This run uses the ASAP7 PDK with modified .lib files. The gates' delay, capacitance and power values were changed, so the results differ from those of the original ASAP7. The other PDK files (.lef, .gds, wire RC) are unchanged.

==> src/rtl/demux_stream.sv <==
// Four-way stream demultiplexer: one upstream word is routed into a one-entry
// output register per channel, with a per-channel delivered-word counter.
module demux_stream #(
    parameter int WIDTH = 2,
    parameter int CNT_W = 8
) (
    input  logic             clk,
    input  logic             rst_n,
    input  logic [WIDTH-1:0] in_data,
    input  logic [1:0]       select,
    input  logic             in_valid,
    output logic             in_ready,
    output logic [WIDTH-1:0] out0,
    output logic [WIDTH-1:0] out1,
    output logic [WIDTH-1:0] out2,
    output logic [WIDTH-1:0] out3,
    output logic [3:0]       out_valid,
    input  logic [3:0]       out_ready,
    output logic [CNT_W-1:0] cnt0,
    output logic [CNT_W-1:0] cnt1,
    output logic [CNT_W-1:0] cnt2,
    output logic [CNT_W-1:0] cnt3
);

    // Handshake: a word moves on any edge where its valid and ready are both
    // high. Valid never waits on ready; in_ready never looks at in_valid.

    logic [WIDTH-1:0] data_q [4];
    logic [CNT_W-1:0] cnt_q  [4];
    logic [3:0]       valid_q;

    logic       in_xfer;
    logic [3:0] sel_onehot;
    logic [3:0] load;
    logic [3:0] drain;

    // A slot can take a new word if it is empty or is being emptied this cycle.
    assign in_ready   = ~valid_q[select] | out_ready[select];
    assign in_xfer    = in_valid & in_ready;
    assign sel_onehot = 4'b0001 << select;
    assign load       = {4{in_xfer}} & sel_onehot;
    assign drain      = valid_q & out_ready;

    always_ff @(posedge clk or negedge rst_n) begin
        if (!rst_n) begin
            valid_q <= '0;
            for (int k = 0; k < 4; k++) begin
                data_q[k] <= '0;
                cnt_q[k]  <= '0;
            end
        end else begin
            for (int k = 0; k < 4; k++) begin
                // Load wins over drain so a simultaneous refill keeps valid high.
                if (load[k]) begin
                    data_q[k]  <= in_data;
                    valid_q[k] <= 1'b1;
                end else if (drain[k]) begin
                    valid_q[k] <= 1'b0;
                end
                if (drain[k]) begin
                    cnt_q[k] <= cnt_q[k] + CNT_W'(1);
                end
            end
        end
    end

    assign out_valid = valid_q;
    assign out0 = data_q[0];
    assign out1 = data_q[1];
    assign out2 = data_q[2];
    assign out3 = data_q[3];
    assign cnt0 = cnt_q[0];
    assign cnt1 = cnt_q[1];
    assign cnt2 = cnt_q[2];
    assign cnt3 = cnt_q[3];

endmodule

==> config.mk <==
export PLATFORM = asap7
export DESIGN_NAME = demux_stream
export DESIGN_NICKNAME = d
export VERILOG_FILES = /design/src/rtl/demux_stream.sv
export SDC_FILE = /design/constraint.sdc
export NUM_CORES = 1
export LEC_CHECK = 0
export ABC_CLOCK_PERIOD_IN_PS = 223
export BC_NLDM_LIB_FILES = /design/modified/asap7sc7p5t_AO_RVT_FF_nldm_211120.lib /design/modified/asap7sc7p5t_INVBUF_RVT_FF_nldm_220122.lib /design/modified/asap7sc7p5t_OA_RVT_FF_nldm_211120.lib /design/modified/asap7sc7p5t_SIMPLE_RVT_FF_nldm_211120.lib /design/modified/asap7sc7p5t_SEQ_RVT_FF_nldm_220123.lib
export BUFFER_PORTS_ARGS = -buffer_cell BUFx4_ASAP7_75t_R
export CAP_MARGIN = 20
export CORE_MARGIN = 1
export CORE_UTILIZATION = 50
export CORNER = BC
export DETAILED_ROUTE_END_ITERATION = 12
export PLACE_DENSITY = 0.78
export SLEW_MARGIN = 10
export SYNTH_ARGS = -nofsm -noshare
export SYNTH_HDL_FRONTEND = slang
export SYNTH_SLANG_ARGS = --single-unit
==> constraint.sdc <==
# times in ps, capacitances in fF
create_clock -name clk -period 223 [get_ports clk]
set_input_delay 22.3 -clock clk [delete_from_list [all_inputs] [get_ports clk]]
set_output_delay 22.3 -clock clk [all_outputs]
set_load 1 [all_outputs]
==> asap7_excerpts/config.mk <==
# Excerpt of asap7/config.mk
# A value set with ?= is a default, which the design's own settings replace.
export DONT_USE_CELLS          = *x1p*_ASAP7* *xp*_ASAP7*
export DONT_USE_CELLS          += SDF* ICG*
export PLACE_DENSITY ?= 0.60
export MIN_ROUTING_LAYER       ?= M2
export MIN_CLK_ROUTING_LAYER   ?= M4
export MAX_ROUTING_LAYER       ?= M7
==> asap7_excerpts/tech.lef <==
# Excerpt of asap7/lef/asap7_tech_1x_201209.lef
LAYER M1
  TYPE ROUTING ;
  DIRECTION VERTICAL ;
  PITCH 0.036 ;
  WIDTH 0.018 ;
END M1
LAYER M2
  TYPE ROUTING ;
  DIRECTION HORIZONTAL ;
  WIDTH 0.018 ;
  PITCH 0.045 0.036 ;
END M2
LAYER M3
  TYPE ROUTING ;
  DIRECTION VERTICAL ;
  PITCH 0.036 ;
  WIDTH 0.018 ;
END M3
LAYER M4
  TYPE ROUTING ;
  DIRECTION HORIZONTAL ;
  PITCH 0.048 ;
  WIDTH 0.024 ;
END M4
LAYER M5
  TYPE ROUTING ;
  DIRECTION VERTICAL ;
  PITCH 0.048 ;
  WIDTH 0.024 ;
END M5
LAYER M6
  TYPE ROUTING ;
  DIRECTION HORIZONTAL ;
  PITCH 0.064 ;
  WIDTH 0.032 ;
END M6
LAYER M7
  TYPE ROUTING ;
  DIRECTION VERTICAL ;
  PITCH 0.064 ;
  WIDTH 0.032 ;
  TYPE ROUTING ;
  DIRECTION VERTICAL ;
END M7
# Excerpt of asap7/lef/asap7sc7p5t_28_R_1x_220121a.lef
SITE asap7sc7p5t
  CLASS CORE ;
  SIZE 0.054 BY 0.270 ;
END asap7sc7p5t
==> asap7_excerpts/setRC.tcl <==
# Excerpt of asap7/setRC.tcl
# Resistance in kohm and capacitance in fF, per um of wire. Final timing uses extracted values instead.
set_layer_rc -layer M2 -resistance 4.62311E-02 -capacitance 1.84542E-01
set_layer_rc -layer M3 -resistance 3.63251E-02 -capacitance 1.53955E-01
set_layer_rc -layer M4 -resistance 2.03083E-02 -capacitance 1.89434E-01
set_layer_rc -layer M5 -resistance 1.93005E-02 -capacitance 1.71593E-01
set_layer_rc -layer M6 -resistance 1.18619E-02 -capacitance 1.76146E-01
set_layer_rc -layer M7 -resistance 1.25311E-02 -capacitance 1.47030E-01
set_wire_rc -signal -resistance 3.23151E-02 -capacitance 1.73323E-01
set_wire_rc -clock -resistance 5.13971E-02 -capacitance 1.44549E-01
==> asap7_excerpts/modified/cells.lib <==
/* modified .lib (not the original values) */
/* Excerpt of the modified library that the flow read. It holds, for a selection of cell families,
   the type with the most total area after synthesis of the first run. Some cells of the worst setup
   path after layout of the first run are included. Some of that path's arcs have their delay table,
   with only the index points near the path's slews and loads. Of an arc's conditions, only those
   that set its delay on the path are kept. Further tables are examples, with their first few index
   points only. Units and nominal conditions, the same in each file, are given once. Everything else
   is left out. */
/* /design/modified/asap7sc7p5t_AO_RVT_FF_nldm_211120.lib (modified) */
library (asap7sc7p5t_AO_RVT_FF_nldm_211120) {
  delay_model : table_lookup;
  capacitive_load_unit (1,ff);
  leakage_power_unit : "1pW";
  time_unit : "1ps";
  voltage_unit : "1V";
  nom_voltage : 0.77;
  lu_table_template (delay_template_7x7_x1) {
    variable_1 : input_net_transition;
    variable_2 : total_output_net_capacitance;
  }
  cell (AO21x1_ASAP7_75t_R) {
    area : 0.08748;
    leakage_power () {
      value : 72.1733;
    }
    pin (Y) {
      direction : output;
      function : "(A1 * A2) + (B)";
      timing () {
        related_pin : "B";
        timing_sense : positive_unate;
        timing_type : combinational;
        when : "(!A1 * A2)";
        cell_fall (delay_template_7x7_x1) {
          index_1 ("5, 10");
          index_2 ("0.72, 1.44");
          values ( \
            "14.6862, 16.8255", \
            "15.7787, 17.9197" \
          );
        }
      }
    }
    pin (A1) {
      direction : input;
      capacitance : 0.576607;
    }
    pin (A2) {
      direction : input;
      capacitance : 0.589781;
    }
    pin (B) {
      direction : input;
      capacitance : 0.590051;
    }
  }
}
/* /design/modified/asap7sc7p5t_INVBUF_RVT_FF_nldm_220122.lib (modified) */
library (asap7sc7p5t_INVBUF_RVT_FF_nldm_211120) {
  lu_table_template (delay_template_7x7_x1) {
    variable_1 : input_net_transition;
    variable_2 : total_output_net_capacitance;
  }
  power_lut_template (power_template_7x7_x1) {
    variable_1 : input_transition_time;
    variable_2 : total_output_net_capacitance;
  }
  cell (BUFx4_ASAP7_75t_R) {
    area : 0.10206;
    pin (Y) {
      direction : output;
      function : "A";
      timing () {
        related_pin : "A";
        timing_sense : positive_unate;
        timing_type : combinational;
        cell_fall (delay_template_7x7_x1) {
          index_1 ("5, 10");
          index_2 ("2.88, 5.76, 11.52");
          values ( \
            "10.421, 11.8318, 14.1741", \
            "11.2491, 12.6858, 15.0365" \
          );
        }
      }
    }
    pin (A) {
      direction : input;
      capacitance : 0.529589;
    }
  }
  cell (INVx1_ASAP7_75t_R) {
    area : 0.04374;
    leakage_power () {
      value : 18.9174;
    }
    pin (Y) {
      direction : output;
      function : "!A";
      timing () {
        related_pin : "A";
        timing_sense : negative_unate;
        timing_type : combinational;
        cell_rise (delay_template_7x7_x1) {
          index_1 ("5, 10, 20");
          index_2 ("0.72, 1.44");
          values ( \
            "4.32437, 5.96865", \
            "5.55498, 7.36882", \
            "7.29653, 9.70586" \
          );
        }
      }
      internal_power () {
        related_pin : "A";
        rise_power (power_template_7x7_x1) {
          index_1 ("5, 10, 20");
          index_2 ("0.72, 1.44");
          values ( \
            "0.274761, 0.282978", \
            "0.264547, 0.269493", \
            "0.268115, 0.270047" \
          );
        }
      }
    }
    pin (A) {
      direction : input;
      capacitance : 0.546973;
    }
  }
}
/* /design/modified/asap7sc7p5t_OA_RVT_FF_nldm_211120.lib (modified) */
library (asap7sc7p5t_OA_RVT_FF_nldm_211120) {
  lu_table_template (delay_template_7x7_x1) {
    variable_1 : input_net_transition;
    variable_2 : total_output_net_capacitance;
  }
  cell (OA211x2_ASAP7_75t_R) {
    area : 0.11664;
    pin (Y) {
      direction : output;
      function : "(A1 * B * C) + (A2 * B * C)";
      timing () {
        related_pin : "B";
        timing_sense : positive_unate;
        timing_type : combinational;
        when : "(A1 * A2 * C)";
        cell_fall (delay_template_7x7_x1) {
          index_1 ("5, 10");
          index_2 ("1.44, 2.88");
          values ( \
            "18.411, 20.4839", \
            "19.5512, 21.6217" \
          );
        }
      }
    }
    pin (A1) {
      direction : input;
      capacitance : 0.373405;
    }
    pin (A2) {
      direction : input;
      capacitance : 0.393589;
    }
    pin (B) {
      direction : input;
      capacitance : 0.301542;
    }
    pin (C) {
      direction : input;
      capacitance : 0.30861;
    }
  }
  cell (OAI21x1_ASAP7_75t_R) {
    area : 0.11664;
    leakage_power () {
      value : 68.6809;
    }
    pin (Y) {
      direction : output;
      function : "(!A1 * !A2) + (!B)";
    }
    pin (A1) {
      direction : input;
      capacitance : 0.855055;
    }
    pin (A2) {
      direction : input;
      capacitance : 0.744455;
    }
    pin (B) {
      direction : input;
      capacitance : 0.951434;
    }
  }
}
/* /design/modified/asap7sc7p5t_SIMPLE_RVT_FF_nldm_211120.lib (modified) */
library (asap7sc7p5t_SIMPLE_RVT_FF_nldm_250407) {
  lu_table_template (delay_template_7x7) {
    variable_1 : input_net_transition;
    variable_2 : total_output_net_capacitance;
  }
  power_lut_template (power_template_7x7) {
    variable_1 : input_transition_time;
    variable_2 : total_output_net_capacitance;
  }
  cell (AND2x2_ASAP7_75t_R) {
    area : 0.08748;
    cell_leakage_power : 82.2506;
    leakage_power () {
      value : 82.2506;
    }
    pin (Y) {
      direction : output;
      function : "(A * B)";
      timing () {
        related_pin : "A";
        timing_sense : positive_unate;
        timing_type : combinational;
        cell_rise (delay_template_7x7) {
          index_1 ("5, 10, 20");
          index_2 ("1.44, 2.88, 5.76");
          values ( \
            "13.0472, 15.2813, 19.1351", \
            "13.9181, 16.15, 19.9987", \
            "15.4723, 17.7161, 21.5762" \
          );
        }
      }
    }
    pin (A) {
      direction : input;
      capacitance : 0.407179;
    }
    pin (B) {
      direction : input;
      capacitance : 0.415448;
    }
  }
  cell (NAND2x1_ASAP7_75t_R) {
    area : 0.08748;
    cell_leakage_power : 89.0878;
    leakage_power () {
      value : 89.0878;
    }
    pin (Y) {
      direction : output;
      function : "(!A) + (!B)";
      timing () {
        related_pin : "A";
        timing_sense : negative_unate;
        timing_type : combinational;
        cell_rise (delay_template_7x7) {
          index_1 ("5, 10");
          index_2 ("0.72, 1.44, 2.88");
          values ( \
            "7.44474, 9.36691, 13.1033", \
            "9.01822, 10.9519, 14.7137" \
          );
        }
      }
    }
    pin (A) {
      direction : input;
      capacitance : 0.830815;
    }
    pin (B) {
      direction : input;
      capacitance : 0.832023;
    }
  }
  cell (NOR2x1_ASAP7_75t_R) {
    area : 0.08748;
    cell_leakage_power : 37.6158;
    leakage_power () {
      value : 37.6158;
    }
    pin (Y) {
      direction : output;
      function : "(!A * !B)";
      timing () {
        related_pin : "A";
        timing_sense : negative_unate;
        timing_type : combinational;
        cell_rise (delay_template_7x7) {
          index_1 ("5, 10, 20");
          index_2 ("0.72, 1.44");
          values ( \
            "5.01103, 6.40619", \
            "5.91112, 7.35081", \
            "7.07073, 8.78723" \
          );
        }
      }
    }
    pin (A) {
      direction : input;
      capacitance : 0.762608;
    }
    pin (B) {
      direction : input;
      capacitance : 0.772933;
    }
  }
  cell (OR3x1_ASAP7_75t_R) {
    area : 0.08748;
    pin (Y) {
      direction : output;
      function : "(A) + (B) + (C)";
      timing () {
        related_pin : "A";
        timing_sense : positive_unate;
        timing_type : combinational;
        cell_fall (delay_template_7x7) {
          index_1 ("20, 40");
          index_2 ("0.72, 1.44");
          values ( \
            "12.3642, 13.7938", \
            "14.8586, 16.3366" \
          );
        }
      }
    }
    pin (A) {
      direction : input;
      capacitance : 0.68638;
    }
    pin (B) {
      direction : input;
      capacitance : 0.643846;
    }
    pin (C) {
      direction : input;
      capacitance : 0.678581;
    }
  }
  cell (OR5x1_ASAP7_75t_R) {
    area : 0.11664;
    cell_leakage_power : 39.9312;
    leakage_power () {
      value : 39.9312;
    }
    pin (Y) {
      direction : output;
      function : "(A) + (B) + (C) + (D) + (E)";
    }
    pin (A) {
      direction : input;
      capacitance : 0.595707;
    }
    pin (B) {
      direction : input;
      capacitance : 0.548602;
    }
    pin (C) {
      direction : input;
      capacitance : 0.546498;
    }
    pin (D) {
      direction : input;
      capacitance : 0.546924;
    }
    pin (E) {
      direction : input;
      capacitance : 0.589731;
    }
  }
  cell (TIEHIx1_ASAP7_75t_R) {
    area : 0.04374;
    cell_leakage_power : 0.475665;
    leakage_power () {
      value : 0.475665;
    }
    pin (H) {
      direction : output;
      function : "1";
    }
  }
  cell (XNOR2x1_ASAP7_75t_R) {
    area : 0.17496;
    cell_leakage_power : 98.8022;
    leakage_power () {
      value : 98.8022;
    }
    pin (Y) {
      direction : output;
      function : "(A * B) + (!A * !B)";
      timing () {
        related_pin : "A";
        timing_sense : non_unate;
        timing_type : combinational;
        cell_rise (delay_template_7x7) {
          index_1 ("5, 10");
          index_2 ("0.72, 1.44, 2.88");
          values ( \
            "5.85659, 7.42148, 10.4286", \
            "7.09542, 8.63083, 11.6355" \
          );
        }
      }
      internal_power () {
        related_pin : "B";
        rise_power (power_template_7x7) {
          index_1 ("5, 10");
          index_2 ("0.72, 1.44");
          values ( \
            "0.812563, 0.816016", \
            "0.802472, 0.807283" \
          );
        }
      }
    }
    pin (A) {
      direction : input;
      capacitance : 1.26092;
    }
    pin (B) {
      direction : input;
      capacitance : 1.27443;
    }
  }
}
/* /design/modified/asap7sc7p5t_SEQ_RVT_FF_nldm_220123.lib (modified) */
library (asap7sc7p5t_SEQ_RVT_FF_nldm_220123) {
  lu_table_template (delay_template_7x7) {
    variable_1 : input_net_transition;
    variable_2 : total_output_net_capacitance;
  }
  power_lut_template (passive_power_template_7x1) {
    variable_1 : input_transition_time;
  }
  cell (DFFASRHQNx1_ASAP7_75t_R) {
    area : 0.37908;
    leakage_power () {
      value : 175.417;
    }
    pin (QN) {
      direction : output;
      function : "IQN";
      timing () {
        related_pin : "CLK";
        timing_sense : non_unate;
        timing_type : rising_edge;
        cell_fall (delay_template_7x7) {
          index_1 ("10, 20, 40");
          index_2 ("0.72, 1.44, 2.88, 5.76");
          values ( \
            "36.5324, 40.2988, 46.3627, 55.6079", \
            "39.2225, 42.9829, 49.0551, 58.3008", \
            "43.2066, 46.9639, 53.0272, 62.2804" \
          );
        }
      }
    }
    pin (CLK) {
      direction : input;
      capacitance : 0.437742;
      internal_power () {
        when : "(!D * !RESETN * !SETN * !QN)";
        rise_power (passive_power_template_7x1) {
          index_1 ("5, 10, 20");
          values ( \
            "0.351225, 0.346143, 0.341221" \
          );
        }
      }
    }
    pin (D) {
      direction : input;
      capacitance : 0.542383;
    }
    pin (RESETN) {
      direction : input;
      capacitance : 0.698531;
    }
    pin (SETN) {
      direction : input;
      capacitance : 1.01308;
    }
    ff (IQN,IQNN) {
      clear : "!SETN";
      clocked_on : "CLK";
      next_state : "!D";
      preset : "!RESETN";
    }
  }
}
(results with the modified .lib)
# Cells and area after synthesis of the first run, for the excerpt's cell types

Instances and area:

| library cell    | count | total area (um^2) |
|---|---|---|
| DFFASRHQNx1     | 44    | 16.680 |
| XNOR2x1         | 12    | 2.100 |
| INVx1           | 47    | 2.056 |
| AO21x1          | 14    | 1.225 |
| OR5x1           | 8     | 0.933 |
| NOR2x1          | 8     | 0.700 |
| OR3x1           | 8     | 0.700 |
| AND2x2          | 7     | 0.612 |
| OAI21x1         | 5     | 0.583 |
| NAND2x1         | 2     | 0.175 |
| OA211x2         | 1     | 0.117 |
| TIEHIx1         | 1     | 0.044 |
| other types (9) | 35    | 4.141 |
| total           | 192   | 30.064 |

# Cell delays on the worst setup path of the routed design of the first run

Loads are pin plus wire capacitance. Wire resistance can move a delay away from a plain table lookup.

Path kind: reg2out
Clock arrival at the launching flip-flop: 19.0 ps

Arcs:

| library cell | arc     | edges      | wire delay to the input (ps) | input slew (ps) | output load (fF) | arc delay (ps) | arrival at the output (ps) |
|---|---|---|---|---|---|---|---|
| DFFASRHQNx1  | CLK->QN | rise->fall | 0.0                          | 13.6            | 2.69             | 46.5           | 65.5 |
| OR3x1        | A->Y    | fall->fall | 0.1                          | 25.1            | 1.07             | 13.7           | 79.3 |
| OA211x2      | B->Y    | fall->fall | 0.1                          | 5.9             | 0.67             | 17.5           | 96.9 |
| AO21x1       | B->Y    | fall->fall | 0.1                          | 6.6             | 0.99             | 15.8           | 112.7 |
| BUFx4        | A->Y    | fall->fall | 0.2                          | 8.3             | 1.19             | 10.1           | 123.0 |

Arrival: 123.1 ps
Data required time: 200.7 ps
Setup slack: 77.6 ps

(results with the modified .lib)
==> results of run 1 <==
-- state kept, by name, summed over array words and instances, names as in the netlist --
signal and flops:
out0 2, cnt1 8, out1 2, cnt0 8, out3 2, out2 2
out_valid 4, cnt3 8, cnt2 8
-- power by group through the flow --
stage	sequential [µW]	combinational, µW	clock [µW]
5_1_grt	571	636	185
3_3_place_gp	567	611	0
2_1_floorplan	554	306	0
3_5_place_dp	569	616	0
4_1_cts	563	617	177
6_report	563	610	174
-- worst max-delay path by stage --
| stage | start | endpoint | slack [ps] | cells after the start |
|---|---|---|---|---|
| 2_1_floorplan | out_valid[0] | cnt0[7] | 112 | 3 |
| 3_3_place_gp | out_valid[2] | in_ready | 101 | 4 |
| 3_5_place_dp | out_valid[2] | in_ready | 101 | 4 |
| 4_1_cts | out_valid[2] | in_ready | 77 | 4 |
| 5_1_grt | out_valid[2] | in_ready | 74 | 4 |
| 6_report | out_valid[2] | in_ready | 78 | 4 |
-- through the flow --
stage / area [µm²] / total power, µW / cells / worst slack (ps)
after floorplan: 31.9 / 860 / 235 / 112
after global placement: 39.2 / 1180 / 346 / 101
after detailed placement: 39.2 / 1190 / 346 / 101
after CTS: 39.9 / 1360 / 354 / 76.6
after global routing: 39.9 / 1390 / 354 / 73.6
final: 39.9 / 1350 / 354 / 77.6
-- cells in the mapped netlist, drive strengths merged --
cell type / count / area (µm²)
AND4: 3 / 0.350
OR5: 8 / 0.933
NOR2: 8 / 0.700
XNOR2: 24 / 4.02
INV: 51 / 2.29
OA211: 1 / 0.117
AND2: 8 / 0.758
OR4: 5 / 0.510
OA21: 3 / 0.306
NAND2: 2 / 0.175
OR3: 10 / 0.933
TIEHI: 1 / 0.0437
AO21: 14 / 1.22
DFFASRHQN: 44 / 16.7
OR2: 5 / 0.437
OAI21: 5 / 0.583
-- area by class of cell --
class	instances	area, µm²	area share, %
multi-input combinational	96	11.1	27.7
tie	44	1.92	4.83
sequential	44	16.7	41.8
clock buffer	8	0.685	1.72
inverter	51	2.29	5.74
timing repair buffer	55	5.61	14.1
tap	56	1.63	4.10
-- routing by layer --
metal / share of wire [%] / track usage (%)
M7: 0 / 0
M6: 0 / 0
M5: 4.8 / 2.59
M4: 10 / 3.37
M3: 48 / 13.1
M2: 36 / 15.0
-- worst max-delay path, delay by kind of cell, from the launching register on --
family                 cells  cell delay [ps]
AO/OA/AOI/OAI              2               33
buffers and inverters      1               10
flip-flops                 1               46
AND/OR/NAND/NOR            1               14
-- cells by family (layout without fill, tap and decap cells) --
logic type,count (synthesis),after routing,share of synthesized area (%)
buf+inv,51,114,7.61
simple gates,49,49,16.0
flops,44,44,55.5
xor+xnor,24,24,13.4
compound gates,23,23,7.42
other cells,1,44,0.145
==> run summary, run 1 <==
The count of input and output buffers came out at 55. Leaving out fill and tap cells, the most frequent cells in the layout are 55 x BUFx4, 47 x INVx1, 44 x DFFASRHQNx1, 44 x TIEHIx1, 14 x AO21x1. At the worst endpoint, the arrival time is 123 ps. The post-route netlist has 33.9% of its cells at a drive strength greater than 1.

The max-capacitance violation count is 0. The required time of the worst setup path came out at 201 ps. The critical path goes through OR3x1 -> OA211x2 -> AO21x1 -> BUFx4. The maximum level of the CTS H-tree came out at 2. The final-report max-slew violation count is 0. The combinational fraction of design power came out at 45.3%. The global-route total usage across every layer is 6.93%. The final net count is 308. In this run, flip-flops and latches consume 41.8% of the power. Entering global routing, the biggest net connects 45 pins. The number of top-level pins is 56. The leakage power summed over all cells came out at 0.0169 µW.

The routed wire length came out at 502 µm. The horizontal die dimension is 9.75 µm. The number of hold buffers added after CTS was 0.

The fraction of the yosys area taken by sequential cells came out at 55.5%. Leaving out fill and tap cells, the most frequent cell in the layout is BUFx4. After layout, the worst path uses 65.2% of the clock period. The total of cells resized after clock tree synthesis is 0. The post-CTS repair timing setup buffer count is 0. The post-synthesis cell count came out at 192.

After clock tree synthesis, the clock-pin slew on the worst setup and hold paths is 14 ps. The root buffer cell is BUFx2. The number of iterations in the first detailed-routing pass is 2.

In this run the critical register-to-register path is launched from out_valid[0]. The maximum number of buffers from clock root to sink is 2. The switching power summed over all nets came out at 346 µW.

The maximum VDD drop came out at 5.92 mV. Detailed placement finished with a half-perimeter wire length of 392 µm. The logic depth of the worst register-to-register path is 3. The total congestion overflow after global routing came out at 0. The number of distinct standard cells referenced by the synthesized netlist came out at 21.

The headroom to the max-slew limit came out at 84.1%. The TritonCTS buffer count is 5. The min-delay analysis places its worst path in the category in2async. STA classifies the critical path endpoint as a primary output.

In this run the worst path has a maximum fanout of 4. The routed design uses 52 µm of M4 wire. Counting every sink on the clock net gives 44. The detailed-route DRC error count came out at 0. The kind of critical path is reg2out.

Final hold analysis gives a worst-case slack of -2.06 ps. At the pin with the least slew margin, the transition time is 51.0 ps. The chip height came out at 9.75 µm. The worst setup path is launched from a register. The post-route M2 wirelength came out at 182 µm. The number of endpoints failing setup at the final stage is 0. The final standard cell utilization of the core is 68.3%. The flop-to-flop setup slack is 106 ps. The number of vias per cell is 5.55. Routability-driven placement finished with a final weighted congestion of 0.536. After filler insertion, the fill cell instance count of the layout stands at 308. Setup repair after global routing left no endpoint under its margin.

Dividing the detail-routed wire length by the instance count gives 1.42 µm. The design internal power came out at 1000 µW. The die covers 95.1 µm². The initial utilization of the core area, before any placement, comes to 51.5%.

For this design, the slowest cell found on the critical path is DFFASRHQNx1. The delay of the slowest cell on the worst path is 46 ps. The checks that failed: hold timing. The final antenna-violating net count is 0. 0 antenna diodes ended up in the layout. The number of DRC markers after the initial detailed-route iteration is 42. The total power divided by cell area came out at 33800 mW/mm².

The placement row count is 28. The fraction of power spent switching nets is 25.7%. The clock share of power came out at 12.9%. The warning count from the yosys run came out at 1. The final number of hold-violating endpoints is 4.

The run finished, with violations left. The shortest clock period the worst path allows after layout is 145 ps. The worst clock skew came out at 1.86 ps.

The M3 wire length is 242 µm. TritonCTS built the clock tree. Summing every instance area after synthesis gives 30.1 µm². The fmax is 6880 MHz. The clock network latency to the later pin of the worst-skew pair is 20 ps. The placeable core region is 58.4 µm². The first global-routing pass estimated 867 µm of wire. Across all layers, the routed design uses 1963 vias. The synthesis-to-layout area growth is 32.6%. The via count of the first global-routing pass is 1952. The setup TNS after final layout is 0 ps. In this run the mean area of a mapped cell was 0.157 µm². In this run, synthesis produced a sequential element count of 44. The worst register-to-register path ends at cnt0[7].
No activity file was read; power rests on OpenSTA's default activity.
==> run 2, diff against run 1 <==
--- a/config.mk
+++ b/config.mk
@@ -5,15 +5,15 @@
 export SDC_FILE = /design/constraint.sdc
 export NUM_CORES = 1
 export LEC_CHECK = 0
-export ABC_CLOCK_PERIOD_IN_PS = 223
+export ABC_CLOCK_PERIOD_IN_PS = 120
 export BC_NLDM_LIB_FILES = /design/modified/asap7sc7p5t_AO_RVT_FF_nldm_211120.lib /design/modified/asap7sc7p5t_INVBUF_RVT_FF_nldm_220122.lib /design/modified/asap7sc7p5t_OA_RVT_FF_nldm_211120.lib /design/modified/asap7sc7p5t_SIMPLE_RVT_FF_nldm_211120.lib /design/modified/asap7sc7p5t_SEQ_RVT_FF_nldm_220123.lib
 export BUFFER_PORTS_ARGS = -buffer_cell BUFx4_ASAP7_75t_R
 export CAP_MARGIN = 20
 export CORE_MARGIN = 1
-export CORE_UTILIZATION = 50
+export CORE_UTILIZATION = 49
 export CORNER = BC
 export DETAILED_ROUTE_END_ITERATION = 12
-export PLACE_DENSITY = 0.78
+export PLACE_DENSITY = 0.8
 export SLEW_MARGIN = 10
 export SYNTH_ARGS = -nofsm -noshare
 export SYNTH_HDL_FRONTEND = slang
==> constraint.sdc (replaced) <==
# times in ps, capacitances in fF
create_clock -name clk -period 120 [get_ports clk]
set_input_delay 12 -clock clk [delete_from_list [all_inputs] [get_ports clk]]
set_output_delay 12 -clock clk [all_outputs]
set_load 1 [all_outputs]
(results with the modified .lib)
==> run 2 against run 1 <==
The flow finishes with violations (setup timing). Clock skew is 0.18 ps lower. Clock power rose by 87%. Non-clock buffer count rose by 13. Core utilization up 1.3 points. Global-route usage about the same. Cell count increased by 3.7%. Total power grew 87%. Combinational power up 90%. Die area grew 1.6%. First-iteration DRC count fell by 14%. Highest routed layer unchanged.
==> run summary, run 2 (same netlist as run 1, synthesis figures left out) <==
The maximum number of buffers from clock root to sink came out at 2 (unchanged). The maximum level of the CTS H-tree is 2 (unchanged). The TritonCTS sink count came out at 44 (unchanged). The area occupied by multi-input gates was 11.1 µm² (unchanged). The number of inserted filler cells in the final layout came out at 330 (+7.1%). The M4 global-route usage came out at 3.12% (-0.25 points).

The run finished, with violations left. The overall power of the completed layout came out at 2520 µW (+87%). Static timing analysis puts the maximum clock frequency at 7780 MHz. The effective utilization at floorplan came out at 51.1% (-0.36 points). The placement row count came out at 28 (unchanged). The final reports fail on setup timing. The delay of the slowest cell on the worst path came out at 43 ps (-4 ps). The final worst slack came out at -8.47 ps (-86.1 ps).

The max-capacitance violation count came to 0 (unchanged). The area enclosed by the die boundary was 96.7 µm² (+1.6%). The placeable core region came out at 58.8 µm² (+0.70%).

The layer flagged by global routing as most heavily used is M2. The worst-path maximum fanout came out at 2 (-2). The total power divided by cell area was 61700 mW/mm² (+83%). The headroom to the max-slew limit is 79.2% (-4.8 points).

The M2 routing resource usage after global routing is 15.2% (+0.12 points). The number of standard cells in the final layout excluding fillers was 367 (+3.7%). The required time of the worst setup path came to 108 ps (-93 ps). The final number of hold-violating endpoints is 0 (-4). The largest net degree at the start of global routing is 39 (-13%). Setup repair after global routing could not meet its margin everywhere. The total congestion overflow after global routing was 0 (unchanged). The final antenna-violating net count came out at 0 (unchanged). The area growth from synthesis to layout is 36.1%.

TritonCTS built the clock tree. The number of cells after detailed placement came to 349 (+0.87%). Traced cell by cell, the critical path runs through OR3x1 -> OA211x2 -> AO21x1 -> BUFx4f. CTS placed an instance of BUFx2 at the clock tree root. The family with the most delay on the worst path is flip-flops. The TritonCTS buffer count came out at 5 (unchanged). The clock network latency to the later pin of the worst-skew pair is 20 ps (about the same). The number of top-level pins came out at 56 (unchanged). The routed wire length came to 516 µm (+2.8%). The horizontal die dimension is 9.83 µm (+0.80%). The chip height is 9.83 µm (+0.80%). The clock transition at the registers of the reported paths is 14 ps (about the same). The count of input and output buffers is 55 (unchanged).

The proportion of layout cells with a drive suffix above 1 came out at 36.7% (+2.8 points). The worst hold-check path type is in2reg. The slowest library cell on the worst path is DFFASRHQNx1. The detailed-route DRC error count was 0 (unchanged). The via count of the first global-routing pass came out at 1985 (+1.7%). The top cell types in the final layout, fill and taps aside, are 54 x BUFx4, 47 x INVx1, 44 x DFFASRHQNx1, 44 x TIEHIx1, 15 x BUFx2.

The share of the clock period used by the worst path after layout came out at 107%. The leakage power summed over all cells was 0.0178 µW (+5.7%). The worst clock skew is 1.68 ps (-0.180 ps). The maximum VDD drop came to 11.4 mV (+93%). The number of vias per cell is 5.56 (+0.24%).

Leaving out fill and tap cells, the most frequent cell in the layout is BUFx4. The post-detailed-placement half-perimeter wirelength is 396 µm (+1.0%). The worst setup path is captured at a primary output.

The kind of critical path is reg2out. The first-pass GRT wire length is 878 µm (+1.3%). The final estimated routing congestion in global placement came out at 0.557 (+4.0%). The antenna cell count came to 0 (unchanged).

The number of endpoints failing setup at the final stage is 1 (+1). The M3 usage came out at 13.4% (+0.25 points). The critical path buffer and inverter count is 1 (unchanged).

The number of iterations in the first detailed-routing pass came out at 2 (unchanged). The shortest clock period the worst path allows after layout came out at 128 ps. The pre-CTS setup slack is 8.33 ps (-92.7 ps).

The number of DRC markers after the initial detailed-route iteration was 36 (-14%). The global-route total usage across every layer came out at 6.91% (-0.015 points). The actual transition at the worst max-transition pin came out at 66.4 ps (+15.4 ps). The final net count is 321 (+4.2%). The data arrival time of the critical path is 116 ps (-7 ps).

The final-report max-slew violation count came out at 0 (unchanged). The startpoint type of the worst setup path is a register. The routed wirelength normalized by instance count was 1.41 µm (-0.85%). The area used by sequential logic in the layout is 16.7 µm² (unchanged). The total via count in the routed design came out at 2040 (+3.9%).
run 2: cell types whose count changed in the layout (fill, tap and decap cells not counted):
cell,previous run,this run
BUFx4f,0,1
BUFx4,55,54
BUFx3,0,5
BUFx2,7,15
run 2: worst register-to-register path: stages, from the launching register on:
cell         delay, ps
DFFASRHQNx1         41
BUFx3                9
OR5x1               24
OR5x1               20
XNOR2x1              6
run 2: final timing paths:
path	start	endpoint	slack, ps	cells past startpoint
min in group asynchronous	rst_n	out0[1]	0.5	4
setup reg to reg	out_valid[3]	cnt3[7]	7	4
hold / removal	select[1]	out_valid[0]	0.3	3
setup / recovery	out_valid[2]	in_ready	-8	4
hold reg to reg	cnt3[7]	cnt3[7]	36	2
max in group asynchronous	rst_n	out_valid[1]	81	5
run 2: per-layer routing:
metal  share of wire (%)  vias up  wire [µm]
M3                    48      140        250
M6                     0        0          0
M1                     -      771          -
M5                   4.1        0         21
M4                    10       30         52
M7                     0        -          0
M2                    37     1099        191
run 2: final cells by class:
cell class	count	area share, %
Tie cell	44	4.70
Inverter	51	5.60
Clock buffer	8	1.67
Timing Repair Buffer	68	16.3
Multi-Input combinational cell	96	27.0
Tap cell	56	3.99
Sequential cell	44	40.8
run 2: power by group:
group	switching [µW]	leakage (µW)	internal [µW]	total [µW]
logic	318	0.0126	840	1160
clock network	154	0.000507	172	326
registers	177	0.00479	864	1040
total	649	0.0178	1880	2520
run 2: stage by stage:
step	setup TNS (ps)	hold slack [ps]	cell area [µm²]	util, %
CTS	-9.27	0.0253	40.9	69.6
floorplan	0	-4.23	31.9	-
global route	-11.4	0.122	40.9	69.6
detailed placement	0	14.8	39.5	67.1
global placement	0	14.7	39.5	67.1
finish	-8.47	0.304	40.9	69.6
run 2: timing repair:
item                       CTS  global route
pin swaps                    2             2
hold endpoints to repair    47             0
gates resized for setup      1             0
setup endpoints to repair    1             1
setup buffers                2             0
hold buffers                 8             0
==> run 3, diff against run 2 <==
--- a/config.mk
+++ b/config.mk
@@ -10,10 +10,10 @@
 export BUFFER_PORTS_ARGS = -buffer_cell BUFx4_ASAP7_75t_R
 export CAP_MARGIN = 20
 export CORE_MARGIN = 1
-export CORE_UTILIZATION = 49
+export CORE_UTILIZATION = 30
 export CORNER = BC
 export DETAILED_ROUTE_END_ITERATION = 12
-export PLACE_DENSITY = 0.8
+export PLACE_DENSITY = 0.55
 export SLEW_MARGIN = 10
 export SYNTH_ARGS = -nofsm -noshare
 export SYNTH_HDL_FRONTEND = slang
(results with the modified .lib)
==> run 3 against run 2 <==
Cell area increased by 1.3%. Via count shrank 2.1%. Routed wire length up 3.9%. Die area up 49%. Fmax fell by 2.9%. Critical path depth is 1 higher. Critical endpoint unchanged. Critical path type unchanged. The run still ends with setup timing unresolved. Non-clock buffer count up 1. Sequential share of layout area decreased by 0.52 points. Largest power group unchanged.
==> run summary, run 3 (same netlist as run 1, synthesis figures left out) <==
The M3 usage is 8.28% (-5.1 points). The fraction of power spent switching nets is 25.4% (-0.25 points). The required time of the worst setup path is 108 ps (about the same). The final standard cell utilization of the core came out at 42.9% (-27 points). The fmax came out at 7560 MHz (-2.9%). The detailed-route DRC error count came out at 0 (unchanged).

The antenna cell count was 0 (unchanged). The final number of hold-violating endpoints came out at 0 (unchanged). The total via count in the routed design came out at 1997 (-2.1%). The final worst slack is -12.3 ps (-3.85 ps). The logic depth of the worst register-to-register path came out at 3 (-1).

The total power divided by cell area is 61500 mW/mm² (-0.40%). The worst reg2reg path endpoint is out1[0]. The total congestion overflow after global routing came out at 0 (unchanged). The placeable core region is 96.6 µm² (+64%). The switching power summed over all nets came out at 648 µW (-0.10%). The routed wire length is 536 µm (+3.9%).

Leaving out fill and tap cells, the most frequent cells in the layout are 54 x BUFx4, 47 x INVx1, 44 x DFFASRHQNx1, 44 x TIEHIx1, 15 x BUFx2. The first-pass GRT wire length is 897 µm (+2.2%). Setup repair after global routing could not meet its margin everywhere.

The worst slack on hold paths is 0.565 ps (+0.261 ps). The data arrival time of the critical path is 120 ps (+4 ps). The instance area at placement came out at 39.9 µm² (+1.2%). The global-route total usage across every layer is 4.72% (-2.2 points). The final instance area is 41.4 µm² (+1.3%). The clock share of power was 13.4% (+0.5 points). The post-route M2 wirelength came out at 219 µm (+15%). The via count of the first global-routing pass came out at 1881 (-5.2%). The chip height came out at 12.0 µm (+22%). The final net count is 322 (+0.31%). The worst-case hold path end point is out_valid[0].

The max-capacitance violation count is 0 (unchanged). The worst clock skew is 1.82 ps (+0.142 ps). The largest net degree at the start of global routing is 39 (unchanged). The area used by sequential logic in the layout came out at 16.7 µm² (unchanged). The number of top-level pins is 56 (unchanged).

The flop-to-flop setup slack is 7 ps (about the same). TritonCTS built the clock tree. The start of the worst register-to-register path is out_valid[1]. The post-detailed-placement half-perimeter wirelength came out at 412 µm (+3.9%). The element type at the critical path end is a primary output. The number of iterations in the first detailed-routing pass is 3 (+1). The kind of critical path is reg2out. The total length of routed M4 wires came out at 55 µm (+5.8%).

The root buffer cell is BUFx2. The worst hold path stage count came out at 3 (unchanged). The design internal power came out at 1900 µW (+1.2%). The flow ran to the end, but the final reports show violations. Compared with the post-synthesis result, the final layout area differs by 37.8%. The maximum VDD drop came out at 15.9 mV (+39%).

The final reports fail on setup timing. The number of cells after detailed placement was 365 (+4.6%). The count of input and output buffers is 55 (unchanged). The clock transition at the registers of the reported paths is 15 ps (about the same). The horizontal die dimension is 12.0 µm (+22%). The effective utilization at floorplan came out at 31.1% (-20 points). The shortest clock period the worst path allows after layout came to 132 ps (+3.85 ps).

The area occupied by multi-input gates came out at 11.1 µm² (unchanged). The combinational fraction of design power is 45.9% (about the same). The sequential share of power is 40.7% (-0.5 points). The TritonCTS sink count is 44 (unchanged). The M3 wire length is 241 µm (-3.6%).

The proportion of layout cells with a drive suffix above 1 came to 36.7% (unchanged). The placement row count is 36 (+29%). The number of inserted filler cells in the final layout was 526 (+59%). The final-report max-slew violation count came out at 0 (unchanged). The maximum level of the CTS H-tree is 2 (unchanged).

The area enclosed by the die boundary is 144 µm² (+49%). The share of the clock period used by the worst path after layout is 110% (+3.2 points). In this run the worst hold path is classified as in2reg. The worst-path maximum fanout came out at 3 (+1). The layer with the highest usage after global routing is M2.

The routed wirelength normalized by instance count is 1.40 µm (-0.46%). The hold path startpoint is select[1]. The actual transition at the worst max-transition pin came to 72.3 ps (+5.92 ps). The number of endpoints failing setup at the final stage is 1 (unchanged). The number of standard cells in the final layout excluding fillers is 383 (+4.4%). The clock network latency to the later pin of the worst-skew pair came to 20 ps (about the same). The final estimated routing congestion in global placement was 0.523 (-6.1%). The maximum number of buffers from clock root to sink is 2 (unchanged). The TritonCTS buffer count is 5 (unchanged).

The M2 routing resource usage after global routing is 11.1% (-4.1 points). The M4 global-route usage is 2.66% (-0.46 points). The final antenna-violating net count came out at 0 (unchanged).

The setup TNS after final layout is -12.3 ps (-3.85 ps). The number of DRC markers after the initial detailed-route iteration came out at 23 (-36%). The headroom to the max-slew limit came out at 77.4% (-1.8 points). STA classifies the critical path startpoint as a register.

Leaving out fill and tap cells, the most frequent cell in the layout is BUFx4. The leakage power summed over all cells was 0.0179 µW (+0.22%). The number of vias per cell is 5.21 (-6.2%).
==> run 3: cell count changes in the layout (fill, tap and decap cells not counted) <==
| cell | delta |
|---|---|
| BUFx12 | +1 |
| BUFx8 | -1 |
==> run 3: area by class of cell <==
type                            count  area share, %
Tap cell                           72           5.07
Multi-Input combinational cell     96           26.7
Sequential cell                    44           40.3
Timing Repair Buffer               69           16.2
Inverter                           51           5.52
Tie cell                           44           4.64
Clock buffer                        7           1.62
==> run 3: power groups by stage <==
stage / clock network [µW] / logic [µW] / registers [µW]
after floorplan: 0 / 568 / 1030
after global placement: 0 / 1160 / 1050
after detailed placement: 0 / 1170 / 1050
after CTS: 347 / 1180 / 1040
after global routing: 361 / 1220 / 1050
final: 341 / 1170 / 1040
==> run 3: worst max-delay path: stages (launching register included) <==
cell         delay, ps
DFFASRHQNx1         38
BUFx3                9
OR3x1               11
OA211x2             18
AO21x1              17
BUFx4f               7
==> run 3: what timing repair did <==
item / CTS / global route
pin swaps: 0 / 0
resized for setup: 1 / 0
endpoints found under the hold margin: 47 / 0
setup endpoints to repair: 1 / 1
setup buffers: 1 / 1
hold buffers: 9 / 0
==> run 3: metrics by stage <==
stage | setup WS (ps) | power (µW)
after floorplan | 9.45 | 1600
after global placement | 8.20 | 2220
after detailed placement | 8.37 | 2220
after CTS | -12.4 | 2570
after global routing | -15.7 | 2640
final | -12.3 | 2550
==> run 3: worst max path at each step <==
stage	from	endpoint	slack [ps]	depth (start not counted)
2_1_floorplan	out_valid[0]	cnt0[7]	9	3
6_report	out_valid[2]	in_ready	-12	5
5_1_grt	out_valid[2]	in_ready	-16	5
3_3_place_gp	out_valid[2]	in_ready	8	4
4_1_cts	out_valid[2]	in_ready	-12	5
3_5_place_dp	out_valid[1]	out1[0]	8	3
==> run 3: per-layer routing <==
layer  vias up  share of wire, %
M7           -                 0
M1         774                 -
M3          97                45
M4          27                10
M2        1099                41
M6           0                 0
M5           0               3.7
